===== src/rtl/counter_launcher_if.sv =====
// ============================================================================
// counter_launcher_if : button / go-done handshake bundle for counter_launcher
// Revision 1.0 - initial release
// ============================================================================
`default_nettype none

interface counter_launcher_if;
  logic       btn;
  logic       done;
  logic       err_clr;
  logic       go;
  logic       busy;
  logic       timeout_err;
  logic [7:0] run_count;

  modport master (
    input  btn,
    input  done,
    input  err_clr,
    output go,
    output busy,
    output timeout_err,
    output run_count
  );

  modport slave (
    output btn,
    output done,
    output err_clr,
    input  go,
    input  busy,
    input  timeout_err,
    input  run_count
  );
endinterface

`default_nettype wire


===== src/rtl/counter_launcher.sv =====
// ============================================================================
// counter_launcher : debounced button -> single go pulse, waits for done
// Revision 1.0 - initial release
// ============================================================================
`default_nettype none

module counter_launcher #(
  parameter int unsigned DEBOUNCE_CYCLES = 16,
  parameter int unsigned TIMEOUT_CYCLES  = 64
) (
  input  wire logic          clk,
  input  wire logic          rst,
  counter_launcher_if.master bus
);

  localparam logic [15:0] DB_LAST = 16'(DEBOUNCE_CYCLES - 1);
  localparam logic [15:0] TO_LAST = 16'(TIMEOUT_CYCLES - 1);

  typedef enum logic [1:0] {
    ST_IDLE      = 2'd0,
    ST_LAUNCH    = 2'd1,
    ST_WAIT_DONE = 2'd2
  } state_t;

  state_t      state_q, state_d;
  logic        sync1_q, sync2_q;
  logic        stable_q, stable_d;
  logic        stable_dly_q;
  logic [15:0] db_cnt_q, db_cnt_d;
  logic [15:0] to_cnt_q, to_cnt_d;
  logic [7:0]  run_count_q, run_count_d;
  logic        timeout_err_q, timeout_err_d;
  logic        press;
  logic        expire;

  always_ff @(posedge clk or posedge rst) begin
    if (rst) begin
      state_q       <= ST_IDLE;
      sync1_q       <= 1'b0;
      sync2_q       <= 1'b0;
      stable_q      <= 1'b0;
      stable_dly_q  <= 1'b0;
      db_cnt_q      <= '0;
      to_cnt_q      <= '0;
      run_count_q   <= '0;
      timeout_err_q <= 1'b0;
    end else begin
      state_q       <= state_d;
      sync1_q       <= bus.btn;
      sync2_q       <= sync1_q;
      stable_q      <= stable_d;
      stable_dly_q  <= stable_q;
      db_cnt_q      <= db_cnt_d;
      to_cnt_q      <= to_cnt_d;
      run_count_q   <= run_count_d;
      timeout_err_q <= timeout_err_d;
    end
  end

  // Stable value only flips after the synchronized input disagrees for
  // DEBOUNCE_CYCLES consecutive cycles; any agreement restarts the count.
  always_comb begin
    stable_d = stable_q;
    db_cnt_d = '0;
    if (sync2_q != stable_q) begin
      if (db_cnt_q == DB_LAST) begin
        stable_d = ~stable_q;
      end else begin
        db_cnt_d = db_cnt_q + 16'd1;
      end
    end
  end

  assign press = stable_q & ~stable_dly_q;

  always_comb begin
    state_d       = state_q;
    to_cnt_d      = to_cnt_q;
    run_count_d   = run_count_q;
    timeout_err_d = timeout_err_q;
    expire        = 1'b0;

    case (state_q)
      ST_IDLE: begin
        if (press) begin
          state_d = ST_LAUNCH;
        end
      end
      ST_LAUNCH: begin
        state_d  = ST_WAIT_DONE;
        to_cnt_d = '0;
      end
      ST_WAIT_DONE: begin
        // done takes priority over a coincident timeout expiry
        if (bus.done) begin
          state_d     = ST_IDLE;
          run_count_d = run_count_q + 8'd1;
        end else if (to_cnt_q == TO_LAST) begin
          state_d = ST_IDLE;
          expire  = 1'b1;
        end else begin
          to_cnt_d = to_cnt_q + 16'd1;
        end
      end
      default: begin
        state_d = ST_IDLE;
      end
    endcase

    if (expire) begin
      timeout_err_d = 1'b1;
    end else if (bus.err_clr) begin
      timeout_err_d = 1'b0;
    end
  end

  assign bus.go          = (state_q == ST_LAUNCH);
  assign bus.busy        = (state_q != ST_IDLE);
  assign bus.timeout_err = timeout_err_q;
  assign bus.run_count   = run_count_q;

endmodule

`default_nettype wire


===== src/flat_wrapper.sv =====
// flat-port wrapper written by rule: the top's interface ports become plain ports
module counter_launcher_flat 
#(
  parameter int unsigned DEBOUNCE_CYCLES = 16,
  parameter int unsigned TIMEOUT_CYCLES  = 64
)
  (clk, rst, bus_btn, bus_done, bus_err_clr, bus_go, bus_busy, bus_timeout_err, bus_run_count);
  counter_launcher_if bus_i ();
  input  wire logic clk;
  input  wire logic rst;
  input wire logic [$bits(bus_i.btn)-1:0] bus_btn;
  input wire logic [$bits(bus_i.done)-1:0] bus_done;
  input wire logic [$bits(bus_i.err_clr)-1:0] bus_err_clr;
  output wire logic [$bits(bus_i.go)-1:0] bus_go;
  output wire logic [$bits(bus_i.busy)-1:0] bus_busy;
  output wire logic [$bits(bus_i.timeout_err)-1:0] bus_timeout_err;
  output wire logic [$bits(bus_i.run_count)-1:0] bus_run_count;
  assign bus_i.btn = bus_btn;
  assign bus_i.done = bus_done;
  assign bus_i.err_clr = bus_err_clr;
  assign bus_go = bus_i.go;
  assign bus_busy = bus_i.busy;
  assign bus_timeout_err = bus_i.timeout_err;
  assign bus_run_count = bus_i.run_count;
  counter_launcher #(.DEBOUNCE_CYCLES(DEBOUNCE_CYCLES), .TIMEOUT_CYCLES(TIMEOUT_CYCLES)) u_core (.clk(clk), .rst(rst), .bus(bus_i));
endmodule

===== config.mk =====
export PLATFORM = ihp-sg13g2
export DESIGN_NAME = counter_launcher_flat
export DESIGN_NICKNAME = d
export VERILOG_FILES = /design/src/rtl/counter_launcher_if.sv /design/src/rtl/counter_launcher.sv /design/src/flat_wrapper.sv
export SDC_FILE = /design/constraint.sdc
export NUM_CORES = 1
export LEC_CHECK = 0
export ABC_AREA = 0
export BUFFER_PORTS_ARGS = -buffer_cell sg13g2_buf_2
export CORE_ASPECT_RATIO = 1.25
export CORE_MARGIN = 30
export CORE_UTILIZATION = 51
export CTS_CLUSTER_SIZE = 5
export DETAILED_ROUTE_END_ITERATION = 8
export PLACE_DENSITY = 0.72
export SLEW_MARGIN = 20
export SYNTH_ARGS = -nofsm -noshare
export SYNTH_HDL_FRONTEND = slang
export SYNTH_SLANG_ARGS = --single-unit

===== constraint.sdc =====
create_clock -name clk -period 1.6 [get_ports clk]
set_clock_uncertainty 0.15 [all_clocks]
set_input_delay 0.32 -clock clk [delete_from_list [all_inputs] [get_ports clk]]
set_output_delay 0.32 -clock clk [all_outputs]
set_load 0.02 [all_outputs]

=== Word level (Yosys, flattened, before mapping) ===
Cells that the tools add are included.

* Flip-flop bits (word level): 47
* Input bits: 5
* Output and inout port bits: 11
* Logic and storage cells: 46

* $add $sub $neg: 3
* Equal/unequal tests: 9
* Mux-type cells: 14
* Bitwise operators: 3
* Reductions and logical operators: 8

{| class="wikitable"
|+ Operators with widths
! cell !! number
|-
| 2-to-1 mux 16 bit || 4
|-
| adder 16 x 1 -> 16 bit, second input constant || 2
|-
| one-hot mux 16 bit (2 select lines) || 1
|-
| == test 16 x 4 -> 1 bit, second input constant || 1
|-
| == test 16 x 6 -> 1 bit, second input constant || 1
|-
| adder 8 x 1 -> 8 bit, second input constant || 1
|-
| 2-to-1 mux 2 bit || 3
|-
| one-hot mux 2 bit (3 select lines) || 1
|-
| AND reduction 2 bit || 3
|-
| nonzero test 2 bit || 3
|-
| 2-to-1 mux 1 bit || 5
|-
| != test 2 bit, second input constant || 2
|-
| != test 3 x 2 -> 1 bit, second input constant || 1
|-
| AND reduction 3 bit || 1
|-
| == test 2 x 1 -> 1 bit, second input constant || 1
|-
| == test 2 bit, second input constant || 1
|-
| zero test 2 bit || 1
|-
| != test 2 x 1 -> 1 bit, second input constant || 1
|-
| inverter 1 bit || 2
|-
| AND 1 bit || 1
|-
| != test 1 bit || 1
|}

=== Longest topological paths before layout ===
Gate-level depths: netlist (run 1).

* Word-level depth: 5
* Mapped depth: 7
* Mapped depth without buffers: 5

=== Worst setup path before layout (run 1) ===
Ideal clock, no wire load.

* Kind: input to register
* Start point: in bus_done
* End point: reg u_core.to_cnt_q[15]
* Library setup time: 0.126 ns
* Arrival time: 1.091 ns
* Required time: 1.324 ns
* Slack: 0.232 ns
* Stages: 5
* Path buffers: 0
* Path through: nor2_1 > nand2_2 > nor4_1 > a21o_1 > a21oi_1

* Word-level cells in the longest chain between the ends: 2

{| class="wikitable"
|+ RTL lines
! what !! RTL line !! RTL
|-
| from (decl) || flat_wrapper.sv:12 || <nowiki>input wire logic [$bits(bus_i.done)-1:0] bus_done;</nowiki>
|-
| != test 2 bit (no line) || n/a ||
|-
| AND reduction 3 bit (no line) || n/a ||
|-
| to (signal assigned) || counter_launcher.sv:54 || <nowiki>to_cnt_q <= to_cnt_d;</nowiki>
|-
| to (decl) || counter_launcher.sv:30 || <nowiki>logic [15:0] to_cnt_q, to_cnt_d;</nowiki>
|}

Every way passes these cells.
A chain may end at the register's enable or synchronous reset.

=== Final worst setup path (run 1) ===
* Start point: reg u_core.state_q[1]
* End point: reg u_core.run_count_q[7] (netlist: u_core.bus.run_count[7])

* Word-level cells in the longest chain between the ends: 2

{| class="wikitable"
|+ RTL lines
! what !! RTL line !! RTL
|-
| from (decl) || counter_launcher.sv:25 || <nowiki>state_t state_q, state_d;</nowiki>
|-
| from (signal assigned) || counter_launcher.sv:48 || <nowiki>state_q <= state_d;</nowiki>
|-
| == test 2 bit || counter_launcher.sv:83 || <nowiki>case (state_q)</nowiki>
|-
| AND reduction 2 bit (no line) || n/a ||
|-
| to (signal assigned) || counter_launcher.sv:55 || <nowiki>run_count_q <= run_count_d;</nowiki>
|-
| to (decl) || counter_launcher.sv:31 || <nowiki>logic [7:0] run_count_q, run_count_d;</nowiki>
|}

Every way passes these cells.

==> results of run 1 <==
cell families after synthesis:
logic type / Yosys count / share of synthesized area (%)
buffers and inverters: 15 / 2.500
AOI/OAI and AO/OA: 11 / 3.287
and+or+nand+nor: 101 / 22.78
DFF: 47 / 58.75
muxes: 1 / 0.4630
xor gates and xnor gates: 33 / 12.22
routing by layer:
layer / up-vias / wire [um] / share of wire (%)
Metal5: - / 0 / 0
Metal3: 6 / 2308 / 43
Metal1: 823 / - / -
Metal4: 0 / 23 / 0.42
Metal2: 631 / 3085 / 57
sequential cells by signal (all words and copies together) (netlist names):
name,cells
u_core.db_cnt_q,16
u_core.to_cnt_q,16
u_core.bus.run_count,8
u_core.state_q,2
u_core.bus.timeout_err,1
u_core.stable_dly_q,1
u_core.stable_q,1
u_core.sync1_q,1
u_core.sync2_q,1
worst register-to-register path, stage by stage, from the launching register on:
cell and delay (ns):
dfrbpq_1 0.25, nor2b_1 0.18, nand3_1 0.19, nor3_1 0.27, nand3_1 0.15, xnor2_1 0.11
metrics by stage:
step                cell area, sq um  std cells  power [mW]  util (%)
finish                          4300        248       2.082     58.52
global placement                4164        238       1.653     56.67
CTS                             4300        248       2.093     58.52
global route                    4300        248       2.143     58.52
floorplan                       3919        208       1.634         -
detailed placement              4164        238       1.653     56.67
report_power, final:
part	switching [mW]	internal, mW
Combinational	0.0262	0.0140
Clock	0.241	0.209
Sequential	0.00526	1.59
synthesized netlist by cell type (all sizes together) (3+ instances only):
cell type and instances:
a21oi 5, xnor2 21, nor4 10, a221oi 4
dfrbpq 47, buf 4, xor2 12, and2 4
nand2b 3, inv 11, nand3 7, nor2b 4
nor2 32, nor3 10, nand2 17, nand4 8
placed cells by master (no fill, tap or decap), drive strengths merged:
cell and count:
a21o 2, a21oi 5, a221oi 4, and2 4, and3 2, and4 2
buf 43, dfrbpq 47, inv 12, mux2 1, nand2 17, nand2b 3
nand3 7, nand4 8, nor2 32, nor2b 4, nor3 10, nor4 10
or2 2, xnor2 21, xor2 12
final cells by class:
| cell class | instances | area (sq um) |
|---|---|---|
| fillers | 371 | 3048 |
| clock inverters | 1 | 5.443 |
| clock buffers | 9 | 130.6 |
| flip-flops and latches | 47 | 2302 |
| repair buffers | 34 | 283.0 |
| multi-input cells | 146 | 1519 |
| inverters | 11 | 59.88 |
how the worst max path moves through the flow:
stage | startpoint | cells past startpoint | slack, ns | end
global placement | bus_done | 7 | 0.20 | u_core.to_cnt_q[10]$_DFFE_PP0P_
finish | u_core.state_q[1]$_DFFE_PP0P_ | 5 | 0.19 | u_core.bus.run_count[7]$_DFFE_PP0P_
CTS | u_core.to_cnt_q[0]$_DFFE_PP0P_ | 6 | 0.19 | u_core.to_cnt_q[12]$_DFFE_PP0P_
detailed placement | bus_done | 7 | 0.17 | u_core.to_cnt_q[12]$_DFFE_PP0P_
global route | u_core.to_cnt_q[0]$_DFFE_PP0P_ | 5 | 0.08 | u_core.to_cnt_q[15]$_DFFE_PP0P_
floorplan | rst | 1 | 0.10 | u_core.bus.run_count[0]$_DFFE_PP0P_
==> run summary, run 1 <==
CTS clk-pin slew, worst paths - 0.04 ns
WL/cell - 21.84 um
Reg2reg start - u_core.state_q[1]$_DFFE_PP0P_
Syn nets - 213
Worst Path Arrival - 1.37 ns
Chip width - 138.4 um
First-pass GRT wire length - 8992 um
Vias - 1460
P_leak - 213.8 nW
Final hold vios - 0
Slew HR - 88.25%
Final period util - 88.00%
Cell chain of the critical path - nor2b_1 -> nand3_1 -> nor3_1 -> nand3_1 -> xnor2_1
Htree depth - 3
Final nets - 254
Crit path top cell by count - nand3_1
Worst EP required - 1.56 ns
Max-slew violations - 0
Share of Yosys cell area claimed by the top area cell type - 58.75%
Initial Util - 53.33%
Cts repair resizes - 0
Vias in the first global route - 1545
Well Taps - 0
Max incr delay on CP - 0.27 ns
Gpl congestion - 0.4977
CP endpoint kind - flop
Sequential area share after synthesis - 58.75%
Worst setup SP type - flop
Area contributors post-synth - dfrbpq_1 59%, xnor2_1 7.8%, nor2_1 5.9%
Reg2reg path depth - 5
Worst skew pair latency - 0.23 ns
Total wire length - 5417 um
Cells after synthesis - 208
DP HPWL - 4142 um
Drt first pass iters - 4
CTS sink count - 47
Area delta synth->final - 9.722%
Dpl ws - 0.1723 ns
Reg2reg setup slack - 0.19 ns
IO buf count - 15
Cell variety after synth - 25
Crit-path leading delay family - simple AND/OR/NAND/NOR gates
Pwr dens - 484.2 nW/um^2
Ys Warns - 1
Max-fanout violation count - 0
Final setup fails - 0
Post-Syn Area - 3919 sq um
Worst min path class - primary input to flop
Setup TNS - 0 ns
VDD IR-drop max - 3.713 mV
Hold_sp - bus_btn
DR iter-0 viols - 84
CTS Buffer Depth - 2
# Max-Cap Violations - 0
Hold path depth - 1
Largest net degree at the start of global routing - 9
WS Path Type - flop to flop
Slowest-stage cell, CP - nor3_1
TritonCTS Buffers - 9
CTS tree - built
Die Ht - 158.0 um
RSZ-0062 raised after global routing - false
Io pins - 16
Hold_ws - 0.02835 ns
Initial antenna violation count - 0
Metal3 Track Usage GR - 5.481%
Cts hold-fix bufs - 0
CTS root buf - buf_4
Gr ovfl total - 0
Placement Rows - 25
Post-route ant nets - 0
Metal2 usage - 9.529%
Tightest Pin Transition - 0.2947 ns
Status - complete, no violations
Flops & latches, synth - 47
Fmax - 0.7102 GHz
Leading area contributor after synthesis - dfrbpq_1
DIE AREA - 21870 sq um
Synth Flop Type - dfrbpq_1
Post-CTS setup buffers - 0
Gr usage total - 3.620%
Ratio of cells with drive above 1 in the final layout - 11.29%
CORE AREA - 7348 sq um
Period minus WS final - 1.408 ns
Sink of the worst hold path - u_core.sync1_q$_DFF_PP0_
Reg-to-Reg End - u_core.bus.run_count[7]$_DFFE_PP0P_
Avg Cell Area, Syn - 18.84 sq um
Vias per cell - 5.887
GRT busiest layer - Metal2
Worst Path Buf+Inv - 0
DRC - 0
Metal4 Usage GRT - 0%
Ant. Diodes - 0
Worst Slack Setup Final - 0.1919 ns
CP Max Fanout - 7
Note: power is estimated with default switching activity, not from simulation.
==> run 2: changes to the inputs <==
--- a/config.mk
+++ b/config.mk
@@ -7,12 +7,14 @@
 export LEC_CHECK = 0
 export ABC_AREA = 0
 export BUFFER_PORTS_ARGS = -buffer_cell sg13g2_buf_2
+export CELL_PAD_IN_SITES_DETAIL_PLACEMENT = 0
+export CELL_PAD_IN_SITES_GLOBAL_PLACEMENT = 2
 export CORE_ASPECT_RATIO = 1.25
 export CORE_MARGIN = 30
-export CORE_UTILIZATION = 51
+export CORE_UTILIZATION = 41
 export CTS_CLUSTER_SIZE = 5
 export DETAILED_ROUTE_END_ITERATION = 8
-export PLACE_DENSITY = 0.72
+export PLACE_DENSITY_LB_ADDON = 0.1
 export SLEW_MARGIN = 20
 export SYNTH_ARGS = -nofsm -noshare
 export SYNTH_HDL_FRONTEND = slang
==> constraint.sdc (replaced) <==
create_clock -name clk -period 1.6 [get_ports clk]
set_clock_uncertainty 0.15 [all_clocks]
set_input_delay 0.08 -clock clk [delete_from_list [all_inputs] [get_ports clk]]
set_output_delay 0.08 -clock clk [all_outputs]
set_load 0.02 [all_outputs]
==> run summary, run 2 (synthesized netlist as in run 1, its figures left out) <==
Status - complete, no violations
Final setup fails - 0 (unchanged)
DP HPWL - 4624 um (+12%)
Vias per cell - 6.032 (+2.5%)
Worst Path Buf+Inv - 0 (unchanged)
Crit-path leading delay family - simple AND/OR/NAND/NOR gates
TritonCTS Buffers - 9 (unchanged)
Layout Cells excl Fill - 251 (+1.2%)
Pwr dens - 479.5 nW/um^2 (-0.96%)
Worst setup SP type - flop
Fin util - 47.32% (-11 points)
Hold_ws - 0.04800 ns (+0.01966 ns)
WS Path Type - flop to flop
Max incr delay on CP - 0.35 ns (+0.08 ns)
Worst Slack Setup Final - 0.1858 ns (-0.006103 ns)
CTS clk-pin slew, worst paths - 0.04 ns (about the same)
Initial Util - 42.62% (-11 points)
WL/cell - 23.78 um (+8.9%)
Final period util - 88.38% (+0.38 points)
Most frequent cells in the layout - 47 x dfrbpq_1, 32 x nor2_1, 21 x xnor2_1
Combinational power share - 2.1% (+0.2 points)
Final hold vios - 0 (unchanged)
Worst min path class - flop to flop
Gpl congestion - 0.4763 (-4.3%)
Vias - 1514 (+3.7%)
IO buf count - 15 (unchanged)
Worst skew pair latency - 0.22 ns (about the same)
DP Cell Count - 237 (-0.42%)
Slowest-stage cell, CP - nor4_2
Gr usage total - 3.438% (-0.18 points)
Cell chain of the critical path - nand4_1 -> nor4_2 -> nand4_1 -> xor2_1 -> nor2_1
Reg2reg setup slack - 0.19 ns (about the same)
Clk pwr share - 21.6% (about the same)
Post-CTS setup buffers - 0 (unchanged)
Worst Path Arrival - 1.37 ns (about the same)
Switching part of the total - 13.12% (+0.022 points)
Placed cell area - 4150 sq um (-0.35%)
Slew HR - 86.30% (-2.0 points)
Post-route ant nets - 0 (unchanged)
Chip width - 147.4 um (+6.5%)
Vias in the first global route - 1572 (+1.7%)
Period minus WS final - 1.414 ns (+0.006103 ns)
CP endpoint kind - flop
Register Area - 2302 sq um (unchanged)
Gr ovfl total - 0 (unchanged)
Final nets - 257 (+1.2%)
Final Power - 2.086 mW (+0.21%)
Worst EP required - 1.55 ns (about the same)
First-pass GRT wire length - 9662 um (+7.5%)
Well Taps - 0 (unchanged)
P_leak - 319.5 nW (+49%)
FILL cells - 538 (+45%)
Multi-input logic area - 1519 sq um (unchanged)
Ratio of cells with drive above 1 in the final layout - 10.76% (-0.53 points)
DIE AREA - 24960 sq um (+14%)
Dpl ws - 0.2086 ns (+0.03627 ns)
Total wire length - 5969 um (+10%)
VDD IR-drop max - 5.402 mV (+45%)
CTS Buffer Depth - 2 (unchanged)
Io pins - 16 (unchanged)
RSZ-0062 raised after global routing - false
Fmax - 0.7071 GHz (-0.43%)
Setup TNS - 0 ns (unchanged)
Internal power - 1.812 mW (+0.18%)
Seq pwr share - 76.3% (-0.2 points)
Htree depth - 3 (unchanged)
DRC - 0 (unchanged)
Area delta synth->final - 11.02%
Initial antenna violation count - 0 (unchanged)
Largest net degree at the start of global routing - 9 (unchanged)
Crit path top cell by count - nand4_1
Ant. Diodes - 0 (unchanged)
Placement Rows - 28 (+12%)
Final Cell Area - 4351 sq um (+1.2%)
CTS tree - built
CP Max Fanout - 7 (unchanged)
CORE AREA - 9195 sq um (+25%)
CTS root buf - buf_4
Die Ht - 169.3 um (+7.2%)
Max-slew violations - 0 (unchanged)
Most common cell after layout, fill and taps aside - dfrbpq_1
DR iter-0 viols - 106 (+26%)
Tightest Pin Transition - 0.3436 ns (+0.04894 ns)
Net Switching - 0.2738 mW (+0.37%)
Max-fanout violation count - 0 (unchanged)
# Max-Cap Violations - 0 (unchanged)
Drt first pass iters - 4 (unchanged)
CTS sink count - 47 (unchanged)
[run 2: worst paths after layout]
check	startpoint	to	cells after the start
min in group asynchronous	rst	u_core.bus.run_count[5]$_DFFE_PP0P_	3
worst max register to register	u_core.db_cnt_q[0]$_DFF_PP0_	u_core.db_cnt_q[15]$_DFF_PP0_	5
worst max-delay path	u_core.db_cnt_q[0]$_DFF_PP0_	u_core.db_cnt_q[15]$_DFF_PP0_	5
worst min-delay path	u_core.sync1_q$_DFF_PP0_	u_core.sync2_q$_DFF_PP0_	0
max in group asynchronous	rst	u_core.db_cnt_q[12]$_DFF_PP0_	5
worst min register to register	u_core.sync1_q$_DFF_PP0_	u_core.sync2_q$_DFF_PP0_	0
[run 2: power groups by stage]
| stage | Clock (mW) | Sequential [mW] | Combinational (mW) |
|---|---|---|---|
| after CTS | 0.474 | 1.59 | 0.0452 |
| after global placement | 0 | 1.61 | 0.0379 |
| after detailed placement | 0 | 1.61 | 0.0393 |
| final | 0.450 | 1.59 | 0.0439 |
| after floorplan | 0 | 1.61 | 0.0219 |
| after global routing | 0.514 | 1.59 | 0.0489 |
[run 2: timing repair]
item / CTS / global route
hold endpoints to repair: 9 / 0
resized for setup: 0 / 0
hold buffers: 4 / 0
[run 2: final cells by class]
cell class / instances / area share (%)
clock buffers: 9 / 3.003
clock inverters: 1 / 0.1251
inverters: 11 / 1.376
multi-input cells: 146 / 34.90
flip-flops and latches: 47 / 52.92
repair buffers: 37 / 7.673
[run 2: routing by layer]
| metal | part of all wire [%] | track usage [%] | up-vias | routed length [um] |
|---|---|---|---|---|
| Metal1 | - | - | 825 | - |
| Metal2 | 62 | 9.980 | 668 | 3697 |
| Metal3 | 35 | 4.426 | 21 | 2118 |
| Metal4 | 2.6 | 0 | 0 | 153 |
| Metal5 | 0 | 0 | - | 0 |
==> run 3: changes to the inputs <==
--- a/config.mk
+++ b/config.mk
@@ -14,7 +14,7 @@
 export CORE_UTILIZATION = 41
 export CTS_CLUSTER_SIZE = 5
 export DETAILED_ROUTE_END_ITERATION = 8
-export PLACE_DENSITY_LB_ADDON = 0.1
+export PLACE_DENSITY = 0.91
 export SLEW_MARGIN = 20
 export SYNTH_ARGS = -nofsm -noshare
 export SYNTH_HDL_FRONTEND = slang
==> run summary, run 3 (synthesized netlist as in run 1, its figures left out) <==
Io pins - 16 (unchanged)
Post-CTS setup buffers - 0 (unchanged)
Final Power - 2.085 mW (about the same)
Gr ovfl total - 0 (unchanged)
Final setup fails - 0 (unchanged)
VDD IR-drop max - 2.387 mV (-56%)
Placement Rows - 28 (unchanged)
Routed length on Metal4 - 68 um (-56%)
Initial antenna violation count - 0 (unchanged)
RSZ-0062 raised after global routing - false
Most frequent cells in the layout - 47 x dfrbpq_1, 32 x nor2_1, 21 x xnor2_1
Die Ht - 169.3 um (unchanged)
Gpl congestion - 0.4740 (-0.48%)
Htree depth - 3 (unchanged)
DR iter-0 viols - 72 (-32%)
Max-fanout violation count - 0 (unchanged)
Most common cell after layout, fill and taps aside - dfrbpq_1
Worst Path Arrival - 1.39 ns (+0.02 ns)
Chip width - 147.4 um (unchanged)
CP endpoint kind - flop
Status - complete, no violations
Worst min path class - flop to flop
TritonCTS Buffers - 9 (unchanged)
DRC - 0 (unchanged)
Vias per cell - 5.928 (-1.7%)
P_leak - 320.1 nW (+0.20%)
CTS clk-pin slew, worst paths - 0.05 ns (about the same)
CP Max Fanout - 8 (+1)
Metal2 wire length - 3388 um (-8.4%)
Top layer in use - Metal4
Setup TNS - 0 ns (unchanged)
Fmax - 0.7032 GHz (-0.56%)
CTS sink count - 47 (unchanged)
Max-slew violations - 0 (unchanged)
Ant. Diodes - 0 (unchanged)
Ratio of cells with drive above 1 in the final layout - 11.55% (+0.80 points)
Worst skew pair latency - 0.23 ns (about the same)
CTS root buf - buf_4
Reg2reg setup slack - 0.22 ns (+0.03 ns)
DIE AREA - 24960 sq um (unchanged)
IO buf count - 15 (unchanged)
First-pass GRT wire length - 9403 um (-2.7%)
Vias - 1488 (-1.7%)
Slew HR - 86.60% (+0.30 points)
WL/cell - 22.77 um (-4.3%)
Final period util - 88.88% (+0.49 points)
Cts hold-fix bufs - 3 (-1)
Period minus WS final - 1.422 ns (+0.007917 ns)
CTS tree - built
Total wire length - 5715 um (-4.3%)
CTS Buffer Depth - 2 (unchanged)
Drt first pass iters - 4 (unchanged)
Cts repair resizes - 0 (unchanged)
Tightest Pin Transition - 0.3361 ns (-0.007521 ns)
Worst EP required - 1.57 ns (+0.02 ns)
Hold_ws - 0.04545 ns (-0.002551 ns)
# Max-Cap Violations - 0 (unchanged)
Pwr dens - 479.7 nW/um^2 (about the same)
Worst setup SP type - primary input
DR WL Metal3 - 2258 um (+6.6%)
Final hold vios - 0 (unchanged)
Final nets - 257 (unchanged)
Gr usage total - 3.346% (-0.092 points)
Post-route ant nets - 0 (unchanged)
DP HPWL - 4320 um (-6.6%)
CORE AREA - 9195 sq um (unchanged)
Well Taps - 0 (unchanged)
Largest net degree at the start of global routing - 9 (unchanged)
Initial Util - 42.62% (unchanged)
Vias in the first global route - 1551 (-1.3%)
WS Path Type - primary input to flop
Area delta synth->final - 10.88%
==> run 3: per-stage QoR <==
stage	std cells	utilization [%]	area [sq um]	worst slack [ns]
after floorplan	208	-	3919	0.2515
after global placement	238	45.24	4160	0.2350
after detailed placement	238	45.24	4160	0.2267
after CTS	251	47.26	4345	0.1969
after global routing	251	47.26	4345	0.1071
final	251	47.26	4345	0.1779
==> run 3: area by class of cell <==
class / count / area, sq um
inverters: 11 / 59.88
clock buffers: 9 / 130.6
repair buffers: 37 / 328.4
clock inverters: 1 / 5.443
fillers: 543 / 4850
multi-input cells: 146 / 1519
flip-flops and latches: 47 / 2302
==> run 3: power breakdown <==
group / internal [mW] / total, mW / switching (mW)
sequential: 1.59 / 1.59 / 0.00540
combinational: 0.0162 / 0.0426 / 0.0264
clock: 0.209 / 0.450 / 0.241
==> run 3: per-layer routing <==
metal | track usage [%] | vias up
Metal5 | 0 | -
Metal4 | 0 | 0
Metal2 | 9.071 | 648
Metal1 | - | 826
Metal3 | 4.806 | 14
==> run 3: worst paths after layout <==
check	startpoint	cells past startpoint	to
setup reg to reg	u_core.state_q[0]$_DFFE_PP0P_	6	u_core.to_cnt_q[13]$_DFFE_PP0P_
setup / recovery	bus_done	8	u_core.to_cnt_q[13]$_DFFE_PP0P_
hold reg to reg	u_core.sync1_q$_DFF_PP0_	0	u_core.sync2_q$_DFF_PP0_
hold / removal	u_core.sync1_q$_DFF_PP0_	0	u_core.sync2_q$_DFF_PP0_
min in group asynchronous	rst	2	u_core.to_cnt_q[6]$_DFFE_PP0P_
max in group asynchronous	rst	4	u_core.bus.run_count[3]$_DFFE_PP0P_
==> run 3: worst max-delay path, stage by stage <==
cell and delay (ns):
dlygate4sd3_1 0.36, buf_2 0.09, nor2_1 0.21, nand2_2 0.10, buf_1 0.16, nor4_1 0.20, xnor2_1 0.13, nor2_1 0.05
